==> src/rtl/stopwatch_ctrl.sv <==
// Stopwatch front end: button synchronise/debounce/one-pulse, INIT/PAUSE/RUN FSM,
// tick divider producing the count-enable for the lowest counter digit, lap freeze flag.
module stopwatch_ctrl #(
  parameter int TICK_DIV = 10_000_000,
  parameter int DEB_DIV  = 100_000,
  parameter int DEB_LEN  = 4
) (
  input  logic       clk,
  input  logic       rst_n,
  input  logic       btn_start,
  input  logic       btn_reset,
  input  logic       btn_lap,
  output logic       increase,
  output logic       rst_state,
  output logic       lap_hold,
  output logic [1:0] state
);

  localparam int TW = (TICK_DIV > 1) ? $clog2(TICK_DIV) : 1;
  localparam int DW = (DEB_DIV > 1) ? $clog2(DEB_DIV) : 1;
  localparam int FW = $clog2(DEB_LEN + 3);
  localparam logic [TW-1:0] TICK_LAST = TW'(TICK_DIV - 1);
  localparam logic [DW-1:0] DEB_LAST  = DW'(DEB_DIV - 1);
  localparam logic [FW-1:0] FILL_FULL = FW'(DEB_LEN + 2);

  typedef enum logic [1:0] {
    ST_INIT  = 2'b00,
    ST_PAUSE = 2'b01,
    ST_RUN   = 2'b10
  } state_t;

  // Button vector order: bit 0 start, bit 1 reset, bit 2 lap.
  logic [2:0]         raw, sync1, sync2, level, level_prev, armed, press;
  logic [DEB_LEN-1:0] shreg [3];
  logic [DW-1:0]      deb_cnt;
  logic [FW-1:0]      fill;
  logic               strobe, warm;
  logic               p_start, p_reset, p_lap;

  assign raw     = {btn_lap, btn_reset, btn_start};
  assign strobe  = (deb_cnt == DEB_LAST);
  assign warm    = (fill == FILL_FULL);
  assign p_start = press[0];
  assign p_reset = press[1];
  assign p_lap   = press[2];

  // A button is armed only once it has been seen released with real samples
  // (after the synchroniser and shift register have flushed), so a button held
  // through reset cannot fire until it is released and pressed again.
  always_ff @(posedge clk or negedge rst_n) begin
    if (!rst_n) begin
      sync1      <= '0;
      sync2      <= '0;
      deb_cnt    <= '0;
      fill       <= '0;
      level      <= '0;
      level_prev <= '0;
      armed      <= '0;
      press      <= '0;
      for (int i = 0; i < 3; i++) shreg[i] <= '0;
    end else begin
      sync1   <= raw;
      sync2   <= sync1;
      deb_cnt <= strobe ? '0 : deb_cnt + DW'(1);
      if (strobe && !warm) fill <= fill + FW'(1);
      for (int i = 0; i < 3; i++) begin
        if (strobe) shreg[i] <= {shreg[i][DEB_LEN-2:0], sync2[i]};
        if (&shreg[i]) level[i] <= 1'b1;
        else if (~|shreg[i]) level[i] <= 1'b0;
        if (warm && ~|shreg[i]) armed[i] <= 1'b1;
      end
      level_prev <= level;
      press      <= armed & level & ~level_prev;
    end
  end

  state_t cur, nxt;
  logic [TW-1:0] tick;

  always_comb begin
    nxt = cur;
    case (cur)
      ST_INIT:  if (p_start) nxt = ST_RUN;
      ST_PAUSE: if (p_reset) nxt = ST_INIT; else if (p_start) nxt = ST_RUN;
      ST_RUN:   if (p_reset) nxt = ST_INIT; else if (p_start) nxt = ST_PAUSE;
      default:  nxt = ST_INIT;
    endcase
  end

  // Tick and increase decisions use the current state, so a terminal count on
  // the RUN->PAUSE cycle still emits its pulse and the counter parks at 0.
  always_ff @(posedge clk or negedge rst_n) begin
    if (!rst_n) begin
      cur       <= ST_INIT;
      tick      <= '0;
      increase  <= 1'b0;
      rst_state <= 1'b1;
      lap_hold  <= 1'b0;
    end else begin
      cur       <= nxt;
      rst_state <= (nxt == ST_INIT);
      increase  <= (cur == ST_RUN) && (tick == TICK_LAST);
      case (cur)
        ST_RUN:   tick <= (tick == TICK_LAST) ? '0 : tick + TW'(1);
        ST_PAUSE: tick <= tick;
        default:  tick <= '0;
      endcase
      if (nxt == ST_INIT) lap_hold <= 1'b0;
      else if (cur == ST_RUN && p_lap) lap_hold <= ~lap_hold;
    end
  end

  assign state = cur;

endmodule

==> config.mk <==
export PLATFORM = asap7
export DESIGN_NAME = stopwatch_ctrl
export DESIGN_NICKNAME = d
export VERILOG_FILES = /design/src/rtl/stopwatch_ctrl.sv
export SDC_FILE = /design/constraint.sdc
export NUM_CORES = 1
export LEC_CHECK = 0
export BUFFER_PORTS_ARGS = -buffer_cell BUFx2_ASAP7_75t_R
export CORE_MARGIN = 0.5
export CORE_UTILIZATION = 35
export CORNER = TC
export DETAILED_ROUTE_END_ITERATION = 6
export PLACE_DENSITY = 0.63
export RECOVER_POWER = 50
export SETUP_SLACK_MARGIN = 50.0
export SKIP_CTS_REPAIR_TIMING = 1
export SYNTH_ARGS = -nofsm -noshare
export SYNTH_HDL_FRONTEND = slang
export SYNTH_SLANG_ARGS = --single-unit
export TNS_END_PERCENT = 100
==> constraint.sdc <==
# times in ps, capacitances in fF
create_clock -name clk -period 370 [get_ports clk]
set_clock_uncertainty 15 [all_clocks]
set_input_delay 92.5 -clock clk [delete_from_list [all_inputs] [get_ports clk]]
set_output_delay 92.5 -clock clk [all_outputs]
set_load 3 [all_outputs]
==> asap7_excerpts/config.mk <==
# Excerpt of asap7/config.mk
# The design's config.mk overrides what is set with ?=.
export DONT_USE_CELLS          = *x1p*_ASAP7* *xp*_ASAP7*
export DONT_USE_CELLS          += SDF* ICG*
export IO_PLACER_H             ?= M4
export IO_PLACER_V             ?= M5
export MIN_ROUTING_LAYER       ?= M2
export MIN_CLK_ROUTING_LAYER   ?= M4
export MAX_ROUTING_LAYER       ?= M7
==> asap7_excerpts/tech.lef <==
# Excerpt of asap7/lef/asap7_tech_1x_201209.lef
LAYER M1
  TYPE ROUTING ;
  DIRECTION VERTICAL ;
  PITCH 0.036 ;
  WIDTH 0.018 ;
END M1
LAYER M2
  TYPE ROUTING ;
  DIRECTION HORIZONTAL ;
  WIDTH 0.018 ;
  PITCH 0.045 0.036 ;
END M2
LAYER M3
  TYPE ROUTING ;
  DIRECTION VERTICAL ;
  PITCH 0.036 ;
  WIDTH 0.018 ;
END M3
LAYER M4
  TYPE ROUTING ;
  DIRECTION HORIZONTAL ;
  PITCH 0.048 ;
  WIDTH 0.024 ;
END M4
LAYER M5
  TYPE ROUTING ;
  DIRECTION VERTICAL ;
  PITCH 0.048 ;
  WIDTH 0.024 ;
END M5
LAYER M6
  TYPE ROUTING ;
  DIRECTION HORIZONTAL ;
  PITCH 0.064 ;
  WIDTH 0.032 ;
END M6
LAYER M7
  TYPE ROUTING ;
  DIRECTION VERTICAL ;
  PITCH 0.064 ;
  WIDTH 0.032 ;
  TYPE ROUTING ;
  DIRECTION VERTICAL ;
END M7
# Excerpt of asap7/lef/asap7sc7p5t_28_R_1x_220121a.lef
SITE asap7sc7p5t
  CLASS CORE ;
  SIZE 0.054 BY 0.270 ;
END asap7sc7p5t
==> asap7_excerpts/setRC.tcl <==
# Excerpt of asap7/setRC.tcl
# Resistance in kohm and capacitance in fF, per um of wire. Final timing uses extracted values instead.
set_layer_rc -layer M2 -resistance 4.62311E-02 -capacitance 1.84542E-01
set_layer_rc -layer M3 -resistance 3.63251E-02 -capacitance 1.53955E-01
set_layer_rc -layer M4 -resistance 2.03083E-02 -capacitance 1.89434E-01
set_layer_rc -layer M5 -resistance 1.93005E-02 -capacitance 1.71593E-01
set_layer_rc -layer M6 -resistance 1.18619E-02 -capacitance 1.76146E-01
set_layer_rc -layer M7 -resistance 1.25311E-02 -capacitance 1.47030E-01
set_wire_rc -signal -resistance 3.23151E-02 -capacitance 1.73323E-01
set_wire_rc -clock -resistance 5.13971E-02 -capacitance 1.44549E-01
==> asap7_excerpts/cells.lib <==
/* Excerpt of the cell library that the flow read, with its values unchanged. It holds, for a
   selection of cell families, the type with the most total area after synthesis of run 1. It also
   covers part of the worst setup path after layout of run 1. Some of that path's arcs have their
   delay table, in full. Where several tables fit an arc's edges, the slowest sets its delay; tables
   that set no delay on this path are left out. Further tables are examples, with their first few
   index points only. Units and nominal conditions, the same in each file, are given once.
   Everything else is left out. */
/* asap7/lib/NLDM/asap7sc7p5t_OA_RVT_TT_nldm_211120.lib.gz */
library (asap7sc7p5t_OA_RVT_TT_nldm_211120) {
  delay_model : table_lookup;
  capacitive_load_unit (1,ff);
  leakage_power_unit : "1pW";
  time_unit : "1ps";
  voltage_unit : "1V";
  nom_temperature : 25;
  nom_voltage : 0.7;
  operating_conditions (PVT_0P7V_25C) {
    process : 1;
    temperature : 25;
    voltage : 0.7;
  }
  cell (OAI21x1_ASAP7_75t_R) {
    area : 0.11664;
    leakage_power () {
      value : 140.085;
    }
    pin (Y) {
      direction : output;
      function : "(!A1 * !A2) + (!B)";
    }
    pin (A1) {
      direction : input;
      capacitance : 1.1124;
    }
    pin (A2) {
      direction : input;
      capacitance : 0.952497;
    }
    pin (B) {
      direction : input;
      capacitance : 1.25069;
    }
  }
}
/* asap7/lib/NLDM/asap7sc7p5t_SEQ_RVT_TT_nldm_220123.lib */
library (asap7sc7p5t_SEQ_RVT_TT_nldm_220123) {
  power_lut_template (passive_power_template_7x1) {
    variable_1 : input_transition_time;
  }
  cell (DFFASRHQNx1_ASAP7_75t_R) {
    area : 0.37908;
    leakage_power () {
      value : 288.555;
    }
    pin (QN) {
      direction : output;
      function : "IQN";
    }
    pin (CLK) {
      direction : input;
      capacitance : 0.462899;
      internal_power () {
        when : "(!D * !RESETN * !SETN * !QN)";
        rise_power (passive_power_template_7x1) {
          index_1 ("5, 10");
          values ( \
            "0.267014, 0.264108" \
          );
        }
      }
    }
    pin (D) {
      direction : input;
      capacitance : 0.561679;
    }
    pin (RESETN) {
      direction : input;
      capacitance : 0.73979;
    }
    pin (SETN) {
      direction : input;
      capacitance : 1.07945;
    }
    ff (IQN,IQNN) {
      clear : "!SETN";
      clocked_on : "CLK";
      next_state : "!D";
      preset : "!RESETN";
    }
  }
}
/* asap7/lib/NLDM/asap7sc7p5t_SIMPLE_RVT_TT_nldm_211120.lib.gz */
library (asap7sc7p5t_SIMPLE_RVT_TT_nldm_211120) {
  lu_table_template (delay_template_7x7_x1) {
    variable_1 : input_net_transition;
    variable_2 : total_output_net_capacitance;
  }
  power_lut_template (power_template_7x7_x1) {
    variable_1 : input_transition_time;
    variable_2 : total_output_net_capacitance;
  }
  cell (AND2x2_ASAP7_75t_R) {
    area : 0.08748;
    leakage_power () {
      value : 149.786;
    }
    pin (Y) {
      direction : output;
      function : "(A * B)";
      timing () {
        related_pin : "B";
        timing_sense : positive_unate;
        timing_type : combinational;
        cell_rise (delay_template_7x7_x1) {
          index_1 ("5, 10, 20, 40, 80, 160, 320");
          index_2 ("1.44, 2.88, 5.76, 11.52, 23.04, 46.08, 92.16");
          values ( \
            "19.3874, 22.9997, 29.2926, 41.028, 63.9819, 109.645, 200.823", \
            "21.042, 24.6474, 30.9179, 42.684, 65.5665, 111.298, 202.421", \
            "24.0901, 27.6689, 33.958, 45.7099, 68.6626, 114.338, 205.529", \
            "29.1856, 32.8519, 39.2134, 50.9233, 73.883, 119.549, 210.757", \
            "35.9253, 39.6315, 46.0417, 57.8838, 80.9535, 126.654, 217.862", \
            "44.7857, 48.6958, 55.1477, 66.9493, 90.0904, 136.087, 227.247", \
            "55.5272, 59.9823, 66.7524, 78.5316, 101.355, 147.208, 238.648" \
          );
        }
      }
      internal_power () {
        related_pin : "B";
        rise_power (power_template_7x7_x1) {
          index_1 ("5, 10, 20");
          index_2 ("1.44, 2.88, 5.76");
          values ( \
            "0.175097, 0.183024, 0.191141", \
            "0.171715, 0.179555, 0.187858", \
            "0.165623, 0.170173, 0.177414" \
          );
        }
      }
    }
    pin (A) {
      direction : input;
      capacitance : 0.483326;
    }
    pin (B) {
      direction : input;
      capacitance : 0.526322;
    }
  }
  cell (OR3x1_ASAP7_75t_R) {
    area : 0.08748;
    leakage_power () {
      value : 98.7865;
    }
    pin (Y) {
      direction : output;
      function : "(A) + (B) + (C)";
    }
    pin (A) {
      direction : input;
      capacitance : 0.591509;
    }
    pin (B) {
      direction : input;
      capacitance : 0.553062;
    }
    pin (C) {
      direction : input;
      capacitance : 0.553348;
    }
  }
  cell (XOR2x2_ASAP7_75t_R) {
    area : 0.16038;
    pin (Y) {
      direction : output;
      function : "(A * !B) + (!A * B)";
      timing () {
        related_pin : "B";
        timing_sense : negative_unate;
        timing_type : combinational;
        when : "A";
        cell_rise (delay_template_7x7_x1) {
          index_1 ("5, 10, 20, 40, 80, 160, 320");
          index_2 ("1.44, 2.88, 5.76, 11.52, 23.04, 46.08, 92.16");
          values ( \
            "32.5345, 36.3248, 42.84, 54.7157, 77.7193, 123.356, 214.509", \
            "34.2749, 38.0655, 44.5554, 56.4433, 79.4343, 125.095, 216.234", \
            "37.7394, 41.5295, 48.0387, 59.902, 82.9035, 128.555, 219.702", \
            "43.6157, 47.4716, 53.9766, 65.8144, 88.7999, 134.452, 225.6", \
            "52.0016, 55.7896, 62.2897, 74.1808, 97.1982, 142.854, 233.986", \
            "63.9462, 67.7605, 74.2719, 86.1931, 109.219, 154.952, 246.014", \
            "81.2097, 85.0174, 91.5746, 103.507, 126.559, 172.199, 263.328" \
          );
        }
      }
    }
    pin (A) {
      direction : input;
      capacitance : 0.920837;
    }
    pin (B) {
      direction : input;
      capacitance : 0.972031;
    }
  }
}
Use of the excerpt's cells after synthesis of run 1
- instances and area (cell type ; count ; area of all instances (sq um)):
    DFFASRHQNx1 ; 79 ; 29.947
    AND2x2 ; 31 ; 2.712
    OR3x1 ; 24 ; 2.100
    OAI21x1 ; 17 ; 1.983
    XOR2x2 ; 12 ; 1.925
    types not in the excerpt (25) ; 171 ; 15.848
    all cells ; 334 ; 54.515

Cell delays on the worst setup path of the routed design of run 1
Extracted parasitics: loads include the wires, and delays are computed at the effective capacitance, not at the whole load.
- kind: reg2reg
- clock arrival at the launching flip-flop: 63.6 ps
- arcs (cell type ; timing arc ; transitions ; wire delay to the input (ps) ; slew at the input (ps) ; load capacitance (fF) ; arc delay (ps)):
    DFFASRHQNx1 ; CLK->QN ; rise->fall ; 0.0 ; 24.6 ; 2.82 ; 73.0
    OR4x1 ; D->Y ; fall->fall ; 0.4 ; 38.2 ; 2.51 ; 51.4
    BUFx3 ; A->Y ; fall->fall ; 0.2 ; 27.3 ; 4.55 ; 28.6
    OR3x1 ; B->Y ; fall->fall ; 0.3 ; 15.8 ; 1.35 ; 33.1
    OR4x1 ; A->Y ; fall->fall ; 0.1 ; 16.4 ; 2.24 ; 41.7
    XOR2x2 ; B->Y ; fall->rise ; 0.2 ; 25.3 ; 0.69 ; 37.3
    AND2x2 ; B->Y ; rise->rise ; 0.1 ; 9.4 ; 0.73 ; 19.1
- data arrival time: 349.1 ps
- required time: 402.5 ps
- path slack: 53.5 ps

==> results.yml, run 1 <==
setup_path:
  worstReg2RegStart: "tick[1]"
  critPathArrivalTime_ps: 349
  endpoint: "tick[9]"
  r2r-end: "tick[9]"
  r2r_setup_slack_ps: 53
  startpoint_type: "flop"
  crit_required_ps: 403
  crit_start: "tick[1]"
  cp_max_fo: 6
  endpoint_kind: "flop"
  ff2ff_path_depth: 6
  critical_path_class: "reg2reg"
synthesis:
  synth_fa_ha_area_share_pct: 0
  synth_area_leaders: "DFFASRHQNx1 55%, AND2x2 5.0%, OR3x1 3.9%"
  synth_compound_area_share_pct: 12.5
  yosysUniqueCellTypes: 30
  ys.warnings.count: 1
  synth-xor-area-share_pct: 5.03
  syn-cell-area_um2: 54.5
  synth_top_area_share_pct: 54.9
  synth_comb_area_leader: "simple AND/OR/NAND/NOR gates"
  synth_cells: 334
  ys_seq_elements: 79
  synthSimpleGateAreaFrac_pct: 23.1
  synth_top_area_cell: "DFFASRHQNx1"
  ys_seq_area_share_pct: 54.9
  syn_area_per_cell_um2: 0.163
detailed_routing:
  drt_iter0_markers: 114
  wl_per_cell_um: 1.58
  drt-vias-per-instance: 6.26
  drc_errors: 0
  route.m3.wl_um: 475
  totalWireLength_um: 870
  vias: 3455
  wl_m2_um: 337
  drt_first_pass_iters: 3
  wl_m4_um: 42
  ant_nets: 0
floorplan:
  fp.dieArea_um2: 182
  core.rowCount: 46
  ios: 10
  dieHeight_um: 13.5
  start_util_pct: 35.3
  die_x_um: 13.5
  coreArea_um2: 154
placement:
  hpwlAfterDp_um: 603
  portBuffers: 9
  place_congestion: 0.542
min_path:
  hold_class: "in2reg"
  worstHoldStart: "btn_start"
clocking:
  ctsRootBufferMaster: "BUFx4"
  clockBufferDepth: 2
  cts_tree: "built"
  clk_pin_slew_worst_paths_ps: 26
  ctsHtreeMaxLevel: 3
  cts_made_buffers: 9
  insertion_delay_ps: 65
  clkSinkCount: 79
finish:
  diodes: 0
  multi_input_area_um2: 22.2
  seqCellArea_um2: 29.9
  fillers: 748
  syn_to_final_growth_pct: 19.4
  nNetsFinal: 460
  drive_gt1_share_pct: 27.4
grt:
  grt_pass1_vias: 3245
  overflow: 0
  grt_max_degree: 45
  grt_usage_pct: 6.26
  grt_first_pass_wirelength_um: 1460
flow_run:
  cap_violations: 0
sta:
  fin_crit_sh_pct: 85.6
  maxSlewViolCount: 0
  setup_viol: 0
  worst_pin_slew_ps: 194
  finalHoldViolCount: 0
  rsz0062_at_grt: "true"
  timing.setup.tns_ps: 0
  slew_headroom_pct: 39.3
  max_freq_mhz: 3160
  fin_crit_ps: 317
power_and_ir_drop:
  pwr_density_cell_mw_per_mm2: 5050
  p_total_uw: 328
  ir_drop_mv: 1.54
  leakage_uw: 0.0489
run_status:
  status: "completed"
==> cells in the mapped netlist <==
| master | n |
|---|---|
| DFFASRHQNx1 | 79 |
| AND2x2 | 31 |
| INVx1 | 30 |
| OR3x1 | 24 |
| AO21x1 | 18 |
| AND3x1 | 17 |
| OAI21x1 | 17 |
| OR4x1 | 16 |
| AOI21x1 | 13 |
| NAND2x1 | 13 |
| XOR2x2 | 12 |
| BUFx2 | 9 |
| OA21x2 | 7 |
| OR5x1 | 7 |
| NOR2x1 | 6 |
| AND4x1 | 5 |
| NOR3x1 | 4 |
| OR2x2 | 4 |
| XNOR2x2 | 4 |
| AND5x1 | 3 |
| BUFx6f | 3 |
| OA211x2 | 3 |
| AND3x2 | 2 |
| AO31x2 | 1 |
| AO32x1 | 1 |
| AOI211x1 | 1 |
| OAI22x1 | 1 |
| OR3x2 | 1 |
| TIEHIx1 | 1 |
| XNOR2x1 | 1 |
==> report_power, final <==
part           switching [µW]  total (µW)  internal, µW  leakage (µW)
sequential              0.379         145           145        0.0116
clock                    89.1         171          82.3       0.00233
combinational            11.0        12.0         0.912        0.0350
==> final cells by class <==
type,count,share of cell area [%]
flip-flops and latches,79,46.0
multi-input cells,213,34.2
repair buffers,43,5.51
tie cells,79,5.31
well taps,92,4.12
clock buffers,13,2.42
inverters,30,2.02
clock inverters,3,0.426
==> layout by cell type (no fill, tap or decap), drive strengths merged <==
master and instances:
AOI21 13, AO32 1, AND2 31, AND5 3, OR2 4, XNOR2 5
OA21 7, AND3 19, BUF 56, AOI211 1, OR3 26, XOR2 12
OR5 7, INV 33, OAI21 17, DFFASRHQN 79, OA211 3, AO21 18
TIEHI 79, NOR3 4, NOR2 6, OAI22 1, OR4 16, NAND2 13
AND4 5, AO31 1
==> critical path, stage by stage (launching register included) <==
cell and delay, ps:
DFFASRHQNx1 73, OR4x1 51, BUFx3 29, OR3x1 33
OR4x1 42, XOR2x2 37, AND2x2 19
==> sequential cells by signal (all words and copies together), names as in the netlist <==
register and cells:
armed 3, deb_cnt 17, fill 3, increase 1, lap_hold 1, level 3
level_prev 3, press 3, rst_state 1, shreg 12, state 2, sync1 3
sync2 3, tick 24
==> routing by layer <==
metal / track usage, % / vias to the layer above / share of wire [%]
M5: 1.82 / 0 / 1.7
M4: 2.17 / 14 / 4.8
M2: 13.2 / 2021 / 39
M7: 0 / - / 0
M1: - / 1316 / -
M3: 13.3 / 104 / 55
M6: 0 / 0 / 0
==> cell families after synthesis <==
family,count (synthesis)
buffers and inverters,42
xor gates and xnor gates,17
other,1
AOI/OAI and AO/OA,62
DFF,79
and+or+nand+nor,133
==> per-stage QoR <==
step	util (%)	instance area [µm²]	setup slack, ps	hold WS, ps	std cells
2_1_floorplan	-	57.9	44.9	31.6	412
3_3_place_gp	39.8	61.4	40.0	32.2	514
3_5_place_dp	39.8	61.4	35.3	32.3	514
4_1_cts	41.0	63.2	31.1	7.33	530
5_1_grt	42.2	65.1	47.1	4.04	552
6_report	42.2	65.1	53.5	9.97	552
==> worst min-delay path by stage <==
stage / endpoint / slack, ps / depth (start not counted)
after global placement: sync2[0] / 32 / 1
after floorplan: sync2[0] / 32 / 1
after CTS: sync1[0] / 7 / 1
after global routing: sync1[0] / 4 / 1
after detailed placement: sync2[0] / 32 / 1
final: sync1[0] / 10 / 1
Power figures use the tool's default switching activity.
==> inputs of run 2 (changes only) <==
clock period = 340 ps   (was 370 ps; I/O delays follow)
==> run 2 against run 1 <==
Wire length increased by 2.8%. Core utilization up 1.3 points. Register-to-register slack worse by 23 ps. Non-clock buffer count is 21 higher. Combinational power is 15% higher. Largest power group unchanged. First-iteration DRC count fell by 34%. Die area is the same. Cell count is 3.8% higher. Sequential share of layout area shrank 1.4 points. Critical path depth unchanged. Clock power increased by 3%. Worst setup slack got worse by 23 ps.
==> results.yml, run 2 (synthesis gave the netlist of run 1 again) <==
run_status:
  status: "completed"
detailed_routing:
  drc_errors: 0
  totalWireLength_um: 894
  ant_nets: 0
  drt_first_pass_iters: 2
  drt-vias-per-instance: 6.10
  vias: 3495
  drt_iter0_markers: 75
  wl_per_cell_um: 1.56
finish:
  largest_register: "tick"
  nNetsFinal: 481
  drive_gt1_share_pct: 30.8
  syn_to_final_growth_pct: 23.1
  diodes: 0
  largest_reg_flops: 24
  layout_common_cells: "79 x DFFASRHQNx1, 79 x TIEHIx1, 46 x BUFx3, 31 x AND2x2, 28 x INVx1"
  reg_top3: "tick x24, deb_cnt x17, shreg x12"
  fillers: 712
setup_path:
  ff2ff_path_depth: 6
  critical_path_class: "reg2reg"
  cp_max_fo: 7
  worstReg2RegStart: "tick[3]"
  crit_required_ps: 372
  r2r-end: "tick[9]"
  startpoint_type: "flop"
  r2r_setup_slack_ps: 31
  endpoint_kind: "flop"
  critPathArrivalTime_ps: 341
grt:
  grt_pass1_vias: 3187
  grt_first_pass_wirelength_um: 1460
  grt_usage_pct: 6.29
  grt_max_degree: 31
  overflow: 0
sta:
  rsz0062_at_grt: "true"
  worst_pin_slew_ps: 131
  slew_headroom_pct: 59.1
  fin_crit_sh_pct: 90.9
  maxSlewViolCount: 0
  max_freq_mhz: 3230
  fin_crit_ps: 309
  timing.setup.tns_ps: 0
  finalHoldViolCount: 0
  setup_viol: 0
clocking:
  cts_tree: "built"
  ctsRootBufferMaster: "BUFx4"
  clkSinkCount: 79
  clk_pin_slew_worst_paths_ps: 25
  insertion_delay_ps: 64
  cts_made_buffers: 9
  clockBufferDepth: 2
  ctsHtreeMaxLevel: 3
placement:
  portBuffers: 9
  place_congestion: 0.506
  hpwlAfterDp_um: 624
power_and_ir_drop:
  netSwitchingPower_uw: 109
  pwr-share-seq_pct: 45.3
  ir_drop_mv: 1.89
  pwr_density_cell_mw_per_mm2: 5190
  leakage_uw: 0.0537
  p_total_uw: 348
  switching_share_pct: 31.2
  clkPwrFrac_pct: 50.7
  combPwrFrac_pct: 4.0
  internal-power_uw: 239
floorplan:
  coreArea_um2: 154
  dieHeight_um: 13.5
  fp.dieArea_um2: 182
  start_util_pct: 35.3
  die_x_um: 13.5
  ios: 10
  core.rowCount: 46
min_path:
  hold_class: "in2async"
flow_run:
  cap_violations: 0
==> run 2: how the worst max path moves through the flow <==
stage               depth (start not counted)       start  slack [ps]       end
finish                                      6     tick[3]          31   tick[9]
global route                                6     tick[2]          28   tick[9]
CTS                                         6     tick[2]          17   tick[9]
detailed placement                          5  deb_cnt[4]          22   fill[0]
global placement                            5  deb_cnt[4]          24   fill[0]
floorplan                                   8     tick[0]          15  tick[17]
==> run 2: per-layer routing <==
metal  share of wire (%)  vias up  routed length, µm  GRT usage, %
M7                     0        -                  0             0
M6                     0        0                  0             0
M5                   1.2        0                 11          1.34
M4                   6.0       14                 54          2.63
M3                    54      128                487          13.1
M2                    38     1995                341          13.7
M1                     -     1358                  -             -
==> run 2: final cells by class <==
| class | instances | area (µm²) | area share [%] |
|---|---|---|---|
| Tie cell | 79 | 3.46 | 5.15 |
| Inverter | 30 | 1.34 | 2.00 |
| Tap cell | 92 | 2.68 | 4.00 |
| Multi-Input combinational cell | 213 | 22.3 | 33.3 |
| Sequential cell | 79 | 29.9 | 44.6 |
| Timing Repair Buffer | 64 | 5.63 | 8.39 |
| Clock buffer | 12 | 1.40 | 2.09 |
| Clock inverter | 4 | 0.321 | 0.478 |
==> run 2: worst max-delay path: stages, from the launching register on <==
cell	delay [ps]
DFFASRHQNx1	70
OR4x1	49
BUFx6f	26
OR3x1	30
OR4x1	44
XOR2x2	37
AND2x2	19
==> run 2: metrics by stage <==
step	util [%]	area, µm²	hold WS, ps	setup WS, ps	cells
after CTS	41.5	64.0	1.66	17.3	541
after detailed placement	40.4	62.3	33.7	21.7	525
after global routing	43.5	67.1	5.20	27.7	573
final	43.5	67.1	8.49	30.8	573
after global placement	40.4	62.3	32.5	23.6	525
after floorplan	-	57.9	31.6	15.0	412
==> run 2: power groups by stage <==
stage | Sequential (µW) | Combinational, µW | Clock, µW
floorplan | 163 | 6.35 | 0
global placement | 163 | 13.2 | 0
detailed placement | 163 | 13.3 | 0
CTS | 158 | 13.3 | 180
global route | 158 | 15.2 | 189
finish | 158 | 13.8 | 176
==> inputs of run 3 (changes only) <==
--- a/config.mk
+++ b/config.mk
@@ -8,3 +8,3 @@
 export BUFFER_PORTS_ARGS = -buffer_cell BUFx2_ASAP7_75t_R
-export CORE_MARGIN = 0.5
+export CORE_MARGIN = 3
 export CORE_UTILIZATION = 35
==> constraint.sdc (replaced) <==
# times in ps, capacitances in fF
create_clock -name clk -period 340 [get_ports clk]
set_clock_uncertainty 15 [all_clocks]
set_input_delay 34 -clock clk [delete_from_list [all_inputs] [get_ports clk]]
set_output_delay 34 -clock clk [all_outputs]
set_load 3 [all_outputs]
==> run 3 against run 2 <==
The flow now finishes with violations (max-slew violations). Maximum frequency down 1.6%. Wire length is 0.56% lower. Flip-flop and latch count stayed put. Combinational power up 9%. Global-route usage shrank 3.1 points. Via count increased by 0.89%. Non-clock buffer count up 4. Worst setup slack worse by 5.2 ps. Clock power barely moved. Critical path depth unchanged. Count of clock-buffer cells in the layout is 1 higher. Largest power group unchanged.
==> results.yml, run 3 (synthesis gave the netlist of run 1 again) <==
setup_path:
  startpoint_type: "flop"
  crit_required_ps: 372
  r2r_setup_slack_ps: 26
  cp_slowest_stage_delay_ps: 64
  worstReg2RegStart: "tick[1]"
  r2r-end: "tick[17]"
  critical_path_class: "reg2reg"
  crit_chain: "OR4x2 -> OR3x2 -> BUFx3 -> OR4x1 -> NAND2x1 -> AND3x2"
  crit_start: "tick[1]"
  cp_slowest_cell: "DFFASRHQNx1"
  critPathArrivalTime_ps: 346
  ff2ff_path_depth: 6
  cp_max_fo: 7
  endpoint_kind: "flop"
  endpoint: "tick[17]"
sta:
  worst_pin_slew_ps: 368
  fin_crit_ps: 314
  hold_slack_ps: 5.01
  slew_headroom_pct: -14.9
  rsz0062_at_grt: "true"
  timing.setup.tns_ps: 0
  fin_crit_sh_pct: 92.5
  maxSlewViolCount: 80
  layout_setup_ws_ps: 25.6
  max_freq_mhz: 3180
  finalHoldViolCount: 0
  setup_viol: 0
finish:
  reg_top3: "tick x24, deb_cnt x17, shreg x12"
  drive_gt1_share_pct: 31.3
  nNetsFinal: 484
  largest_register: "tick"
  instances_no_fill: 573
  diodes: 0
  fillers: 693
  layout_common_cells: "79 x DFFASRHQNx1, 79 x TIEHIx1, 40 x BUFx3, 30 x INVx1, 29 x AND2x2"
  syn_to_final_growth_pct: 23.5
  largest_reg_flops: 24
  seqCellArea_um2: 29.9
  multi_input_area_um2: 22.3
detailed_routing:
  wl_per_cell_um: 1.55
  drt-vias-per-instance: 6.15
  route.m3.wl_um: 474
  vias: 3526
  totalWireLength_um: 889
  drt_iter0_markers: 117
  drc_errors: 0
  drt_first_pass_iters: 3
  wl_m4_um: 63
  top_layer: "M5"
  wl_m2_um: 340
  ant_nets: 0
floorplan:
  fp.dieArea_um2: 342
  ios: 10
  start_util_pct: 36.1
  dieHeight_um: 18.5
  die_x_um: 18.5
  coreArea_um2: 151
  core.rowCount: 45
placement:
  place_ws_ps: 6.81
  place_congestion: 0.504
  hpwlAfterDp_um: 617
  portBuffers: 9
  dp_cells: 521
grt:
  grt_pass1_vias: 3181
  grt_max_degree: 80
  overflow: 0
  grt_first_pass_wirelength_um: 1460
  grt_usage_pct: 3.22
clocking:
  clockBufferDepth: 2
  clk_pin_slew_worst_paths_ps: 23
  clkSinkCount: 79
  cts_tree: "built"
  insertion_delay_ps: 65
  cts_made_buffers: 9
  ctsHtreeMaxLevel: 3
  ctsRootBufferMaster: "BUFx4"
power_and_ir_drop:
  pwr_density_cell_mw_per_mm2: 5150
  p_total_uw: 347
  ir_drop_mv: 1.80
  leakage_uw: 0.0541
flow_run:
  cap_violations: 0
min_path:
  hold_class: "in2reg"
run_status:
  status: "finished, violations left"
  violations: "max-slew violations"
==> run 3: cell count changes in the layout (fill, tap and decap cells not counted), moves of 2 or more <==
cell	before	now
AND2x2	31	29
AND2x4	0	2
BUFx2	15	23
BUFx3	46	40
BUFx6f	4	6
BUFx8	0	2
INVx1	28	30
INVx2	2	0
INVx3	3	1
OR4x1	16	14
==> run 3: how the worst min path moves through the flow <==
stage / depth (start not counted) / slack [ps] / end / from
5_1_grt: 4 / 0.9 / sync1[1] / btn_reset
3_3_place_gp: 1 / 24 / sync1[0] / btn_start
3_5_place_dp: 1 / 25 / sync1[0] / btn_start
6_report: 4 / 5 / sync1[1] / btn_reset
4_1_cts: 1 / -49 / sync1[0] / btn_start
2_1_floorplan: 0 / -8 / rst_state / rst_n
==> run 3: per-layer routing <==
metal  up-vias  track usage [%]
M7           -                0
M6           0                0
M5           0            0.665
M4          14             1.57
M3         121             6.58
M2        2031             6.79
M1        1360                -
==> run 3: final cells by class <==
type / count / area share [%]
clock buffers: 13 / 2.29
clock inverters: 2 / 0.238
inverters: 30 / 1.95
multi-input cells: 212 / 33.1
flip-flops and latches: 79 / 44.5
well taps: 90 / 3.90
tie cells: 79 / 5.13
repair buffers: 68 / 8.88
==> run 3: per-stage QoR <==
stage / util (%) / area, µm²
after floorplan: - / 57.9
after global placement: 41.2 / 62.2
after detailed placement: 41.2 / 62.2
after CTS: 42.3 / 63.9
after global routing: 44.6 / 67.3
final: 44.6 / 67.3
==> run 3: critical path: cells and delay by family (launching register included) <==
family | cells | cell delay [ps]
and+or+nand+nor | 5 | 193
DFF | 1 | 64
buffers and inverters | 1 | 25
==> run 3: power by group <==
part | internal (µW) | leakage, µW | switching (µW) | total, µW
clock | 84.8 | 0.00211 | 89.4 | 174
sequential | 157 | 0.0116 | 0.438 | 158
combinational | 2.58 | 0.0404 | 12.4 | 15.1
